===== src/rtl/reg_status_file_pkg.sv =====
// Shared core widths: register file geometry and ROB tag width, also used by the ROB.
package reg_status_file_pkg;
    localparam int DEF_XLEN  = 32;
    localparam int DEF_NREG  = 32;
    localparam int DEF_TAG_W = 4;
    localparam int DEF_IDX_W = $clog2(DEF_NREG);

    typedef logic [DEF_IDX_W-1:0] reg_idx_t;
    typedef logic [DEF_TAG_W-1:0] rob_tag_t;
    typedef logic [DEF_XLEN-1:0]  xlen_t;
endpackage


===== src/rtl/reg_read_port.sv =====
// One decode source operand: x0 forcing and same-cycle commit bypass over the stored entry.
// Purely combinational, zero latency; never stalls.
module reg_read_port
    import reg_status_file_pkg::*;
#(
    parameter int XLEN  = DEF_XLEN,
    parameter int TAG_W = DEF_TAG_W,
    parameter int IDX_W = DEF_IDX_W
) (
    input  logic [IDX_W-1:0] idx_i,
    input  logic             ent_busy_i,
    input  logic [XLEN-1:0]  ent_val_i,
    input  logic [TAG_W-1:0] ent_tag_i,
    input  logic             commit_en_i,
    input  logic [IDX_W-1:0] commit_idx_i,
    input  logic [XLEN-1:0]  commit_val_i,
    input  logic [TAG_W-1:0] commit_tag_i,
    output logic             busy_o,
    output logic [XLEN-1:0]  val_o,
    output logic [TAG_W-1:0] tag_o
);
    always_comb begin
        busy_o = ent_busy_i;
        val_o  = ent_val_i;
        tag_o  = ent_tag_i;
        if (idx_i == '0) begin
            busy_o = 1'b0;
            val_o  = '0;
            tag_o  = '0;
        end else if (commit_en_i && commit_idx_i == idx_i && ent_busy_i &&
                     ent_tag_i == commit_tag_i) begin
            // The producer retires this cycle: hand its value straight to decode.
            busy_o = 1'b0;
            val_o  = commit_val_i;
        end
    end
endmodule


===== src/rtl/reg_status_file.sv =====
// Architectural registers plus per-register rename (busy/tag) state between decode and the ROB.
// Reads are combinational; updates land on the clock edge when rdy_in is high.
module reg_status_file
    import reg_status_file_pkg::*;
#(
    parameter int NREG  = DEF_NREG,
    parameter int XLEN  = DEF_XLEN,
    parameter int TAG_W = DEF_TAG_W
) (
    input  logic             clk_in,
    input  logic             rst_in,
    input  logic             rdy_in,
    input  logic             flush_in,
    input  logic [4:0]       rs1_idx,
    input  logic [4:0]       rs2_idx,
    output logic             rs1_busy,
    output logic [XLEN-1:0]  rs1_val,
    output logic [TAG_W-1:0] rs1_tag,
    output logic             rs2_busy,
    output logic [XLEN-1:0]  rs2_val,
    output logic [TAG_W-1:0] rs2_tag,
    input  logic             rename_en,
    input  logic [4:0]       rename_idx,
    input  logic [TAG_W-1:0] rename_tag,
    input  logic             commit_en,
    input  logic [4:0]       commit_idx,
    input  logic [XLEN-1:0]  commit_val,
    input  logic [TAG_W-1:0] commit_tag
);
    logic [XLEN-1:0]  val_q  [NREG];
    logic [XLEN-1:0]  val_d  [NREG];
    logic             busy_q [NREG];
    logic             busy_d [NREG];
    logic [TAG_W-1:0] tag_q  [NREG];
    logic [TAG_W-1:0] tag_d  [NREG];

    always_comb begin
        val_d  = val_q;
        busy_d = busy_q;
        tag_d  = tag_q;
        // Entry 0 is never updated so x0 stays zero/idle.
        for (int i = 1; i < NREG; i++) begin
            if (commit_en && commit_idx == 5'(i)) begin
                val_d[i] = commit_val;
            end
            if (flush_in) begin
                busy_d[i] = 1'b0;
            end else if (rename_en && rename_idx == 5'(i)) begin
                busy_d[i] = 1'b1;
                tag_d[i]  = rename_tag;
            end else if (commit_en && commit_idx == 5'(i) && tag_q[i] == commit_tag) begin
                // A mismatching tag means a younger producer still owns the register.
                busy_d[i] = 1'b0;
            end
        end
    end

    always_ff @(posedge clk_in) begin
        if (rst_in) begin
            for (int i = 0; i < NREG; i++) begin
                val_q[i]  <= '0;
                busy_q[i] <= 1'b0;
                tag_q[i]  <= '0;
            end
        end else if (rdy_in) begin
            val_q  <= val_d;
            busy_q <= busy_d;
            tag_q  <= tag_d;
        end
    end

    reg_read_port #(.XLEN(XLEN), .TAG_W(TAG_W), .IDX_W(5)) u_rs1 (
        .idx_i        (rs1_idx),
        .ent_busy_i   (busy_q[rs1_idx]),
        .ent_val_i    (val_q[rs1_idx]),
        .ent_tag_i    (tag_q[rs1_idx]),
        .commit_en_i  (commit_en),
        .commit_idx_i (commit_idx),
        .commit_val_i (commit_val),
        .commit_tag_i (commit_tag),
        .busy_o       (rs1_busy),
        .val_o        (rs1_val),
        .tag_o        (rs1_tag)
    );

    reg_read_port #(.XLEN(XLEN), .TAG_W(TAG_W), .IDX_W(5)) u_rs2 (
        .idx_i        (rs2_idx),
        .ent_busy_i   (busy_q[rs2_idx]),
        .ent_val_i    (val_q[rs2_idx]),
        .ent_tag_i    (tag_q[rs2_idx]),
        .commit_en_i  (commit_en),
        .commit_idx_i (commit_idx),
        .commit_val_i (commit_val),
        .commit_tag_i (commit_tag),
        .busy_o       (rs2_busy),
        .val_o        (rs2_val),
        .tag_o        (rs2_tag)
    );
endmodule


===== config.mk =====
export PLATFORM = ihp-sg13g2
export DESIGN_NAME = reg_status_file
export DESIGN_NICKNAME = d
export VERILOG_FILES = /design/src/rtl/reg_status_file_pkg.sv /design/src/rtl/reg_read_port.sv /design/src/rtl/reg_status_file.sv
export SDC_FILE = /design/constraint.sdc
export NUM_CORES = 2
export LEC_CHECK = 0
export BUFFER_PORTS_ARGS = -buffer_cell sg13g2_buf_1
export CAP_MARGIN = 25
export CORE_MARGIN = 20
export CORE_UTILIZATION = 55
export CTS_CLUSTER_DIAMETER = 40
export DETAILED_ROUTE_END_ITERATION = 16
export PLACE_DENSITY = 0.73
export SLEW_MARGIN = 40
export SYNTH_ARGS = -nofsm -noshare
export SYNTH_HDL_FRONTEND = slang
export SYNTH_SLANG_ARGS = --single-unit

===== constraint.sdc =====
create_clock -name clk_in -period 2 [get_ports clk_in]
set_input_delay 0.1 -clock clk_in [delete_from_list [all_inputs] [get_ports clk_in]]
set_output_delay 0.1 -clock clk_in [all_outputs]
set_load 0.05 [all_outputs]

===== ihp-sg13g2_excerpts/config.mk =====
# Some lines of ihp-sg13g2/config.mk
# The design's config.mk overrides what is set with ?=.
export DONT_USE_CELLS += \
sg13g2_lgcp_1 \
sg13g2_sighold \
sg13g2_slgcp_1 \
sg13g2_dfrbp_2
export CORE_MARGIN ?= 17.5
export PLACE_DENSITY ?= 0.65
export MIN_ROUTING_LAYER    ?= Metal2
export MAX_ROUTING_LAYER    ?= Metal5

===== ihp-sg13g2_excerpts/tech.lef =====
# Some lines of ihp-sg13g2/lef/sg13g2_tech.lef
LAYER Metal1
  TYPE ROUTING ;
  DIRECTION HORIZONTAL ;
  PITCH 0.42 ;
  WIDTH 0.16 ;
END Metal1
LAYER Metal2
  TYPE ROUTING ;
  DIRECTION VERTICAL ;
  PITCH 0.48 ;
  WIDTH 0.20 ;
END Metal2
LAYER Metal3
  TYPE ROUTING ;
  DIRECTION HORIZONTAL ;
  PITCH 0.42 ;
  WIDTH 0.20 ;
END Metal3
LAYER Metal4
  TYPE ROUTING ;
  DIRECTION VERTICAL ;
  PITCH 0.48 ;
  WIDTH 0.20 ;
END Metal4
LAYER Metal5
  TYPE ROUTING ;
  DIRECTION HORIZONTAL ;
  PITCH 0.42 ;
  WIDTH 0.20 ;
END Metal5
# Some lines of ihp-sg13g2/lef/sg13g2_stdcell.lef
SITE CoreSite
  CLASS CORE ;
  SIZE 0.48 BY 3.78 ;
END CoreSite

===== ihp-sg13g2_excerpts/setRC.tcl =====
# Some lines of ihp-sg13g2/setRC.tcl
# kohm/um and pF/um, for estimates until the routed wires are extracted.
set_layer_rc -layer Metal2 -resistance 2.53519E-03 -capacitance 1.69121E-04
set_layer_rc -layer Metal3 -resistance 1.54329E-03 -capacitance 1.82832E-04
set_layer_rc -layer Metal4 -resistance 6.31424E-04 -capacitance 1.66454E-04
set_layer_rc -layer Metal5 -resistance 6.84051E-04 -capacitance 8.57431E-05
set_wire_rc -signal -resistance 2.07259E-03 -capacitance 1.73072E-04
set_wire_rc -clock -resistance 2.48603E-03 -capacitance 1.44812E-04

===== ihp-sg13g2_excerpts/cells.lib =====
/* An excerpt, not the whole library; the values are those that the flow read. It holds, for a
   selection of cell families, the type with the most total area after synthesis. It also covers
   part of the worst setup path after layout. Some of that path's arcs have their delay table, in
   full. Other cells, attributes and tables are omitted. */
/* ihp-sg13g2/lib/sg13g2_stdcell_typ_1p20V_25C.lib */
library (sg13g2_stdcell_typ_1p20V_25C) {
  delay_model : table_lookup;
  capacitive_load_unit (1,pf);
  leakage_power_unit : "1pW";
  time_unit : "1ns";
  voltage_unit : "1V";
  nom_temperature : 25;
  nom_voltage : 1.2;
  operating_conditions (sg13g2_stdcell_typ_1p20V_25C) {
    process : 1;
    temperature : 25;
    voltage : 1.2;
  }
  lu_table_template (TIMING_DELAY_7x7ds1) {
    variable_1 : input_net_transition;
    variable_2 : total_output_net_capacitance;
  }
  cell (sg13g2_dfrbpq_1) {
    area : 48.9888;
    cell_leakage_power : 510.516;
    pin (Q) {
      direction : "output";
      function : "IQ";
      max_capacitance : 0.3;
    }
    pin (CLK) {
      direction : "input";
      capacitance : 0.00276968;
    }
    pin (D) {
      direction : "input";
      capacitance : 0.00141962;
    }
    pin (RESET_B) {
      direction : "input";
      capacitance : 0.00508666;
    }
    ff (IQ,IQN) {
      clear : "RESET_B'";
      clocked_on : "CLK";
      next_state : "D";
    }
  }
  cell (sg13g2_mux2_2) {
    area : 19.9584;
    pin (X) {
      direction : "output";
      function : "(!S*A0)+(S*A1)";
      max_capacitance : 0.6;
      timing () {
        related_pin : "A1";
        timing_sense : positive_unate;
        timing_type : combinational;
        cell_rise (TIMING_DELAY_7x7ds1) {
          index_1 ("0.0186, 0.0966, 0.174, 0.3294, 0.6408, 1.263, 2.5074");
          index_2 ("0.001, 0.0468, 0.078, 0.1296, 0.216, 0.36, 0.6");
          values ( \
            "0.0843377, 0.16754, 0.211775, 0.283649, 0.40349, 0.602932, 0.935083", \
            "0.120523, 0.205087, 0.24939, 0.321278, 0.441184, 0.640608, 0.972725", \
            "0.146316, 0.233833, 0.278277, 0.350322, 0.470109, 0.669583, 1.00252", \
            "0.183788, 0.277485, 0.322087, 0.393781, 0.513864, 0.713195, 1.04567", \
            "0.23547, 0.342214, 0.387084, 0.459445, 0.578984, 0.778433, 1.1104", \
            "0.306741, 0.430994, 0.479458, 0.552198, 0.670938, 0.869606, 1.20215", \
            "0.393769, 0.545916, 0.600439, 0.675748, 0.79607, 0.993623, 1.32538" \
          );
        }
      }
    }
    pin (A0) {
      direction : "input";
      capacitance : 0.00277208;
    }
    pin (A1) {
      direction : "input";
      capacitance : 0.00287527;
    }
    pin (S) {
      direction : "input";
      capacitance : 0.00504218;
    }
  }
  cell (sg13g2_mux4_1) {
    area : 38.1024;
    cell_leakage_power : 464.975;
    pin (X) {
      direction : "output";
      function : "(A0*(!S0*!S1))+(A1*(S0*!S1))+(A2*(!S0*S1))+(A3*(S0*S1))";
      max_capacitance : 0.3;
    }
    pin (A0) {
      direction : "input";
      capacitance : 0.0027824;
    }
    pin (A1) {
      direction : "input";
      capacitance : 0.00275974;
    }
    pin (A2) {
      direction : "input";
      capacitance : 0.00278105;
    }
    pin (A3) {
      direction : "input";
      capacitance : 0.00284281;
    }
    pin (S0) {
      direction : "input";
      capacitance : 0.00824878;
    }
    pin (S1) {
      direction : "input";
      capacitance : 0.00501805;
    }
  }
  cell (sg13g2_nand2_1) {
    area : 7.2576;
    cell_leakage_power : 81.2456;
    pin (Y) {
      direction : "output";
      function : "!(A*B)";
      max_capacitance : 0.3;
    }
    pin (A) {
      direction : "input";
      capacitance : 0.00288593;
    }
    pin (B) {
      direction : "input";
      capacitance : 0.00297812;
    }
  }
  cell (sg13g2_o21ai_1) {
    area : 9.072;
    pin (Y) {
      direction : "output";
      function : "!((A1+A2)*B1)";
      max_capacitance : 0.3;
      timing () {
        related_pin : "A2";
        timing_sense : negative_unate;
        timing_type : combinational;
        cell_rise (TIMING_DELAY_7x7ds1) {
          index_1 ("0.0186, 0.0966, 0.174, 0.3294, 0.6408, 1.263, 2.5074");
          index_2 ("0.001, 0.0234, 0.039, 0.0648, 0.108, 0.18, 0.3");
          values ( \
            "0.0584838, 0.216364, 0.323736, 0.501108, 0.797254, 1.29094, 2.11355", \
            "0.0878974, 0.251992, 0.359716, 0.537206, 0.834034, 1.32767, 2.1505", \
            "0.108542, 0.286795, 0.394957, 0.572486, 0.869307, 1.3633, 2.186", \
            "0.138326, 0.351492, 0.466028, 0.646014, 0.942668, 1.43697, 2.25916", \
            "0.182284, 0.454787, 0.590403, 0.787454, 1.09313, 1.58775, 2.4096", \
            "0.246029, 0.602823, 0.773941, 1.01491, 1.36082, 1.8818, 2.7062", \
            "0.341258, 0.812032, 1.03885, 1.34698, 1.78162, 2.39048, 3.28783" \
          );
        }
      }
    }
    pin (A1) {
      direction : "input";
      capacitance : 0.00337155;
    }
    pin (A2) {
      direction : "input";
      capacitance : 0.0033406;
    }
    pin (B1) {
      direction : "input";
      capacitance : 0.00320963;
    }
  }
}

======== Cells and area after synthesis, for the excerpt's cell types ========
instances and area
  cell              count  area of all instances (um2)
  dfrbpq_1          1,147  56,190.2
  mux4_1            480    18,289.2
  nand2_1           2,274  16,503.8
  o21ai_1           75     680.4
  other types (32)  3,447  35,894.2
  all cells         7,423  127,557.6

======== Slew, load and delay along the final worst setup path ========
Extracted parasitics: loads include the wires, and delays are computed at the effective capacitance, not at the whole load.
start of the path
  kind .................................... input-to-output
  input arrival ........................... 0.1000 ns
arcs
  cell     timing arc  edges       wire delay to the input (ns)  slew at the input (ns)  fanout  output load (pF)  arc delay (ns)  arrival at the output (ns)
  buf_1    A->X        rise->rise  0.0001                        0.0001                  2       0.0265            0.1157          0.2157
  buf_8    A->X        rise->rise  0.0006                        0.1140                  8       0.0731            0.1268          0.3432
  buf_2    A->X        rise->rise  0.0026                        0.0513                  3       0.0520            0.1493          0.4951
  buf_8    A->X        rise->rise  0.0011                        0.1127                  8       0.0937            0.1331          0.6293
  buf_1    A->X        rise->rise  0.0052                        0.0618                  3       0.0146            0.1079          0.7424
  buf_2    A->X        rise->rise  0.0002                        0.0678                  8       0.0945            0.2156          0.9581
  mux4_1   S0->X       rise->rise  0.0028                        0.1978                  1       0.0058            0.2119          1.1729
  mux2_1   A1->X       rise->rise  0.0000                        0.0473                  1       0.0086            0.1112          1.2841
  o21ai_1  A2->Y       rise->fall  0.0001                        0.0516                  1       0.0048            0.0661          1.3504
  o21ai_1  A2->Y       fall->rise  0.0000                        0.0565                  1       0.0770            0.5990          1.9494
  mux2_2   A1->X       rise->rise  0.0073                        0.7698                  1       0.0106            0.2735          2.2302
  buf_8    A->X        rise->rise  0.0001                        0.0724                  1       0.0571            0.1034          2.3337
at the end point
  arrival time ............................ 2.3352 ns
  required time ........................... 1.9000 ns
  path slack .............................. -0.4352 ns

==> results_dict.tcl <==
set metrics [dict create \
    clock_power_share 0.516 \
    metal3WireLength_um 177000 \
    comb_power_share 0.059 \
    clock_sink_count 1147 \
    gr-usage-all-layers 0.181 \
    detail_route.drc_violations 0 \
    routed_wire_length_per_instance_um 40.7 \
    synth-main-ff-cell "sg13g2_dfrbpq_1" \
    floorplan.die.height_um 522 \
    layout.cells.non_filler 9686 \
    share_of_post_route_cells_with_drive_strength_above_1 0.120 \
    synth-compound-area-share 0.109 \
    post-route-period-util 1.22 \
    area_of_the_multi_input_gates_sq_um 63000 \
    post_synthesis_instance_area_sq_um 128000 \
    critical-path-top-cell-by-count "sg13g2_buf_8" \
    worst-path-max-fanout 8 \
    leakage_nw 5450 \
    final_core_utilization 0.710 \
    grt_antenna_before_repair 7 \
    synth_commonest_cells "sg13g2_nand2_1, sg13g2_a21oi_1, sg13g2_dfrbpq_1" \
    max-vdd-ir-drop_v 0.0223 \
    critPathRequiredTime_ns 1.90 \
    holdCritPathClass "in -> reg" \
    ios 140 \
    status "complete, but fails checks" \
    avgViaCountPerCell 6.98 \
    globalRoute.totalOverflow 0 \
    violations "fanout limit, setup timing" \
    report.final.hold_viol_count 0 \
    synth.yosys.warnings 1 \
    max-cap-violations 0 \
    initial_drt_pass_iterations 5 \
    cellPowerDensity_nw_per_um2 453 \
    final_weighted_congestion_in_routability_driven_placement 0.564 \
    num-nets-final 9580 \
    initialDrtViolationCount 6746 \
    fmax_ghz 0.411 \
    ctsHtreeMaxLevel 6 \
    design.core.area_sq_um 229000 \
    grt_pass1_wl_um 554000 \
    cp_data_arrival_time_ns 2.34 \
    row_count 126 \
    switchingPower_mw 12.9 \
    cpMaxStageDelayCell "sg13g2_o21ai_1" \
    final.setup.worst_slack_ns -0.435 \
    clk_root_buffer_cell "sg13g2_buf_16" \
    crit_type "in -> out" \
    layout.area.seq_sq_um 56200 \
    crit_path_max_incr_delay_ns 0.60 \
    routed-via-count 67600 \
    first_global_vias 62900 \
    relSlewSlack 0.693 \
    drt_wl_total_um 395000 \
    yosysUniqueCellTypes 36 \
    synthMostInstantiatedCell "sg13g2_nand2_1" \
    routed-wl-metal4_um 45500 \
    tap_cells 0 \
    drv_fanout 1 \
    sw_frac_of_total 0.176 \
    timing.critical_path.cells "buf_1, buf_8, buf_2, buf_8, buf_1, buf_2, mux4_1, mux2_1, o21ai_1, o21ai_1, mux2_2, buf_8" \
    power.sequential.fraction 0.425 \
    post_synth_xor_area_fraction 0.0158 \
    synth_largest_area_cell "sg13g2_dfrbpq_1" \
    period_needed_ns 2.44 \
    postSynthRegisterBits 1147 \
    synth-simple-area-share 0.159 \
    cts_tree "done" \
    wirelength_metal2_um 169000 \
    detailedPlacementHpwl_um 295000 \
    worst_pin_slew_ns 0.770 \
    synth_sequential_area_ratio 0.441 \
    final-max-slew-violation-count 0 \
    num_cts_buffers 332 \
    post_synth_mux_area_share 0.208 \
    final_antenna_net_count 0 \
    syn_avg_cell_area_sq_um 17.2 \
    timing.critical_path.to_type "primary output" \
    crit_path_start_kind "primary input" \
    rsz0062_at_grt "true" \
    power_report.internal_total_mw 60.7 \
    design.die.area_sq_um 272000 \
    io_buffers 139 \
    post_synthesis_cell_count 7423 \
    grt_start_max_net_pins 17 \
    dpl.cell_count 9129 \
    maxUsedRoutingLayer "Metal5" \
    cts_buffer_depth 4 \
    timing.reg2reg.setup_slack_ns 0.69 \
    cts.reportedPaths.clkPinSlew_ns 0.02 \
    floorplan.initialDensity 0.557 \
    setup_viol 66 \
    yosysTopAreaCellShare 0.441 \
    fin_skew_ns 0.0141 \
    clock_latency_ns 0.44 \
    flow.area_growth_from_synthesis_pct 27.5 \
    synth.area.top_cells "sg13g2_dfrbpq_1, sg13g2_mux4_1, sg13g2_nand2_1" \
    fill_cells 9597 \
    combinational_family_with_the_most_area_after_synthesis "multiplexers" \
    die_width_um 522 \
]
## power by group through the flow
stage | logic, mW | registers (mW) | clock network, mW
global route | 4.53 | 31.3 | 38.8
CTS | 4.20 | 31.3 | 37.7
global placement | 4.09 | 31.5 | 0
floorplan | 2.79 | 31.5 | 0
detailed placement | 4.13 | 31.5 | 0
finish | 4.38 | 31.3 | 38.0
## path summary, 6_finish.rpt
| path | startpoint | end | cells past startpoint |
|---|---|---|---|
| worst max-delay path | rs2_idx[0] | rs2_val[1] | 12 |
| worst min-delay path | commit_val[5] | val_q[837] | 3 |
| worst max register to register | tag_q[60] | busy_q[15] | 8 |
| worst min register to register | val_q[839] | val_q[839] | 2 |
## layer usage
metal,track usage,vias up
Metal4,0.0274,221
Metal2,0.415,32000
Metal3,0.293,5160
Metal1,-,30200
Metal5,0.00279,-
## critical path: cells and delay by family
family / cells / cell delay, ns
buf+inv: 7 / 0.96
mux: 3 / 0.59
compound gates: 2 / 0.67
## cell type report
cell class / instances / area share
antenna: 3 / 0.000100
clock buffer: 395 / 0.105
clock inverter: 108 / 0.00491
inverter: 33 / 0.00122
multi-input combinational: 5260 / 0.387
sequential: 1147 / 0.346
tie: 1147 / 0.0512
timing repair buffer: 1593 / 0.105
## cells in the final DEF, fill, tap and decap left out, drive strengths merged
cell type and n:
tiehi 1147, or4 7, mux4 480, nand2 2274, or3 5, nor2 154, a21o 2, and3 6
mux2 455, o21ai 75, xnor2 43, nand3b 3, buf 1956, dfrbpq 1147, a21oi 1226, nand4 15
a22oi 147, xor2 96, and2 37, and4 3, or2 9, nand3 24, dlygate4sd3 32, a221oi 35
nor3 47, inv 141, nor2b 15, nand2b 78, nor4 24, antennanp 3
## registers in the layout, indices dropped and copies added, names as in the netlist
| register | cells |
|---|---|
| tag_q | 124 |
| val_q | 992 |
| busy_q | 31 |
## metrics by stage
stage | worst slack [ns] | cell area (sq um) | power, mW | hold WS, ns | setup TNS (ns)
2_1_floorplan | -0.107 | 136000 | 34.3 | 0.285 | -3.24
6_report | -0.435 | 163000 | 73.6 | 0.123 | -24.70
3_5_place_dp | -0.396 | 144000 | 35.6 | 0.297 | -13.14
5_1_grt | -0.622 | 163000 | 74.6 | 0.0408 | -38.49
3_3_place_gp | -0.357 | 144000 | 35.6 | 0.292 | -10.42
4_1_cts | -0.485 | 162000 | 73.1 | 0.000382 | -29.34
## kinds of logic after synthesis
kind of cell / after synthesis
compound gates: 1485
simple gates: 2701
flops: 1147
other cells: 1
buf+inv: 1015
xor+xnor: 139
mux: 935
## repair_timing
| item | 4_1_cts | 5_1_grt |
|---|---|---|
| hold endpoints to repair | 129 | 6 |
| hold buffers | 30 | 2 |
| pin swaps | 10 | 8 |
| endpoints found under the setup margin | 66 | 67 |
| resized for setup | 37 | 18 |
| setup buffers | 13 | 8 |
Note: power is estimated with default switching activity, not from simulation.
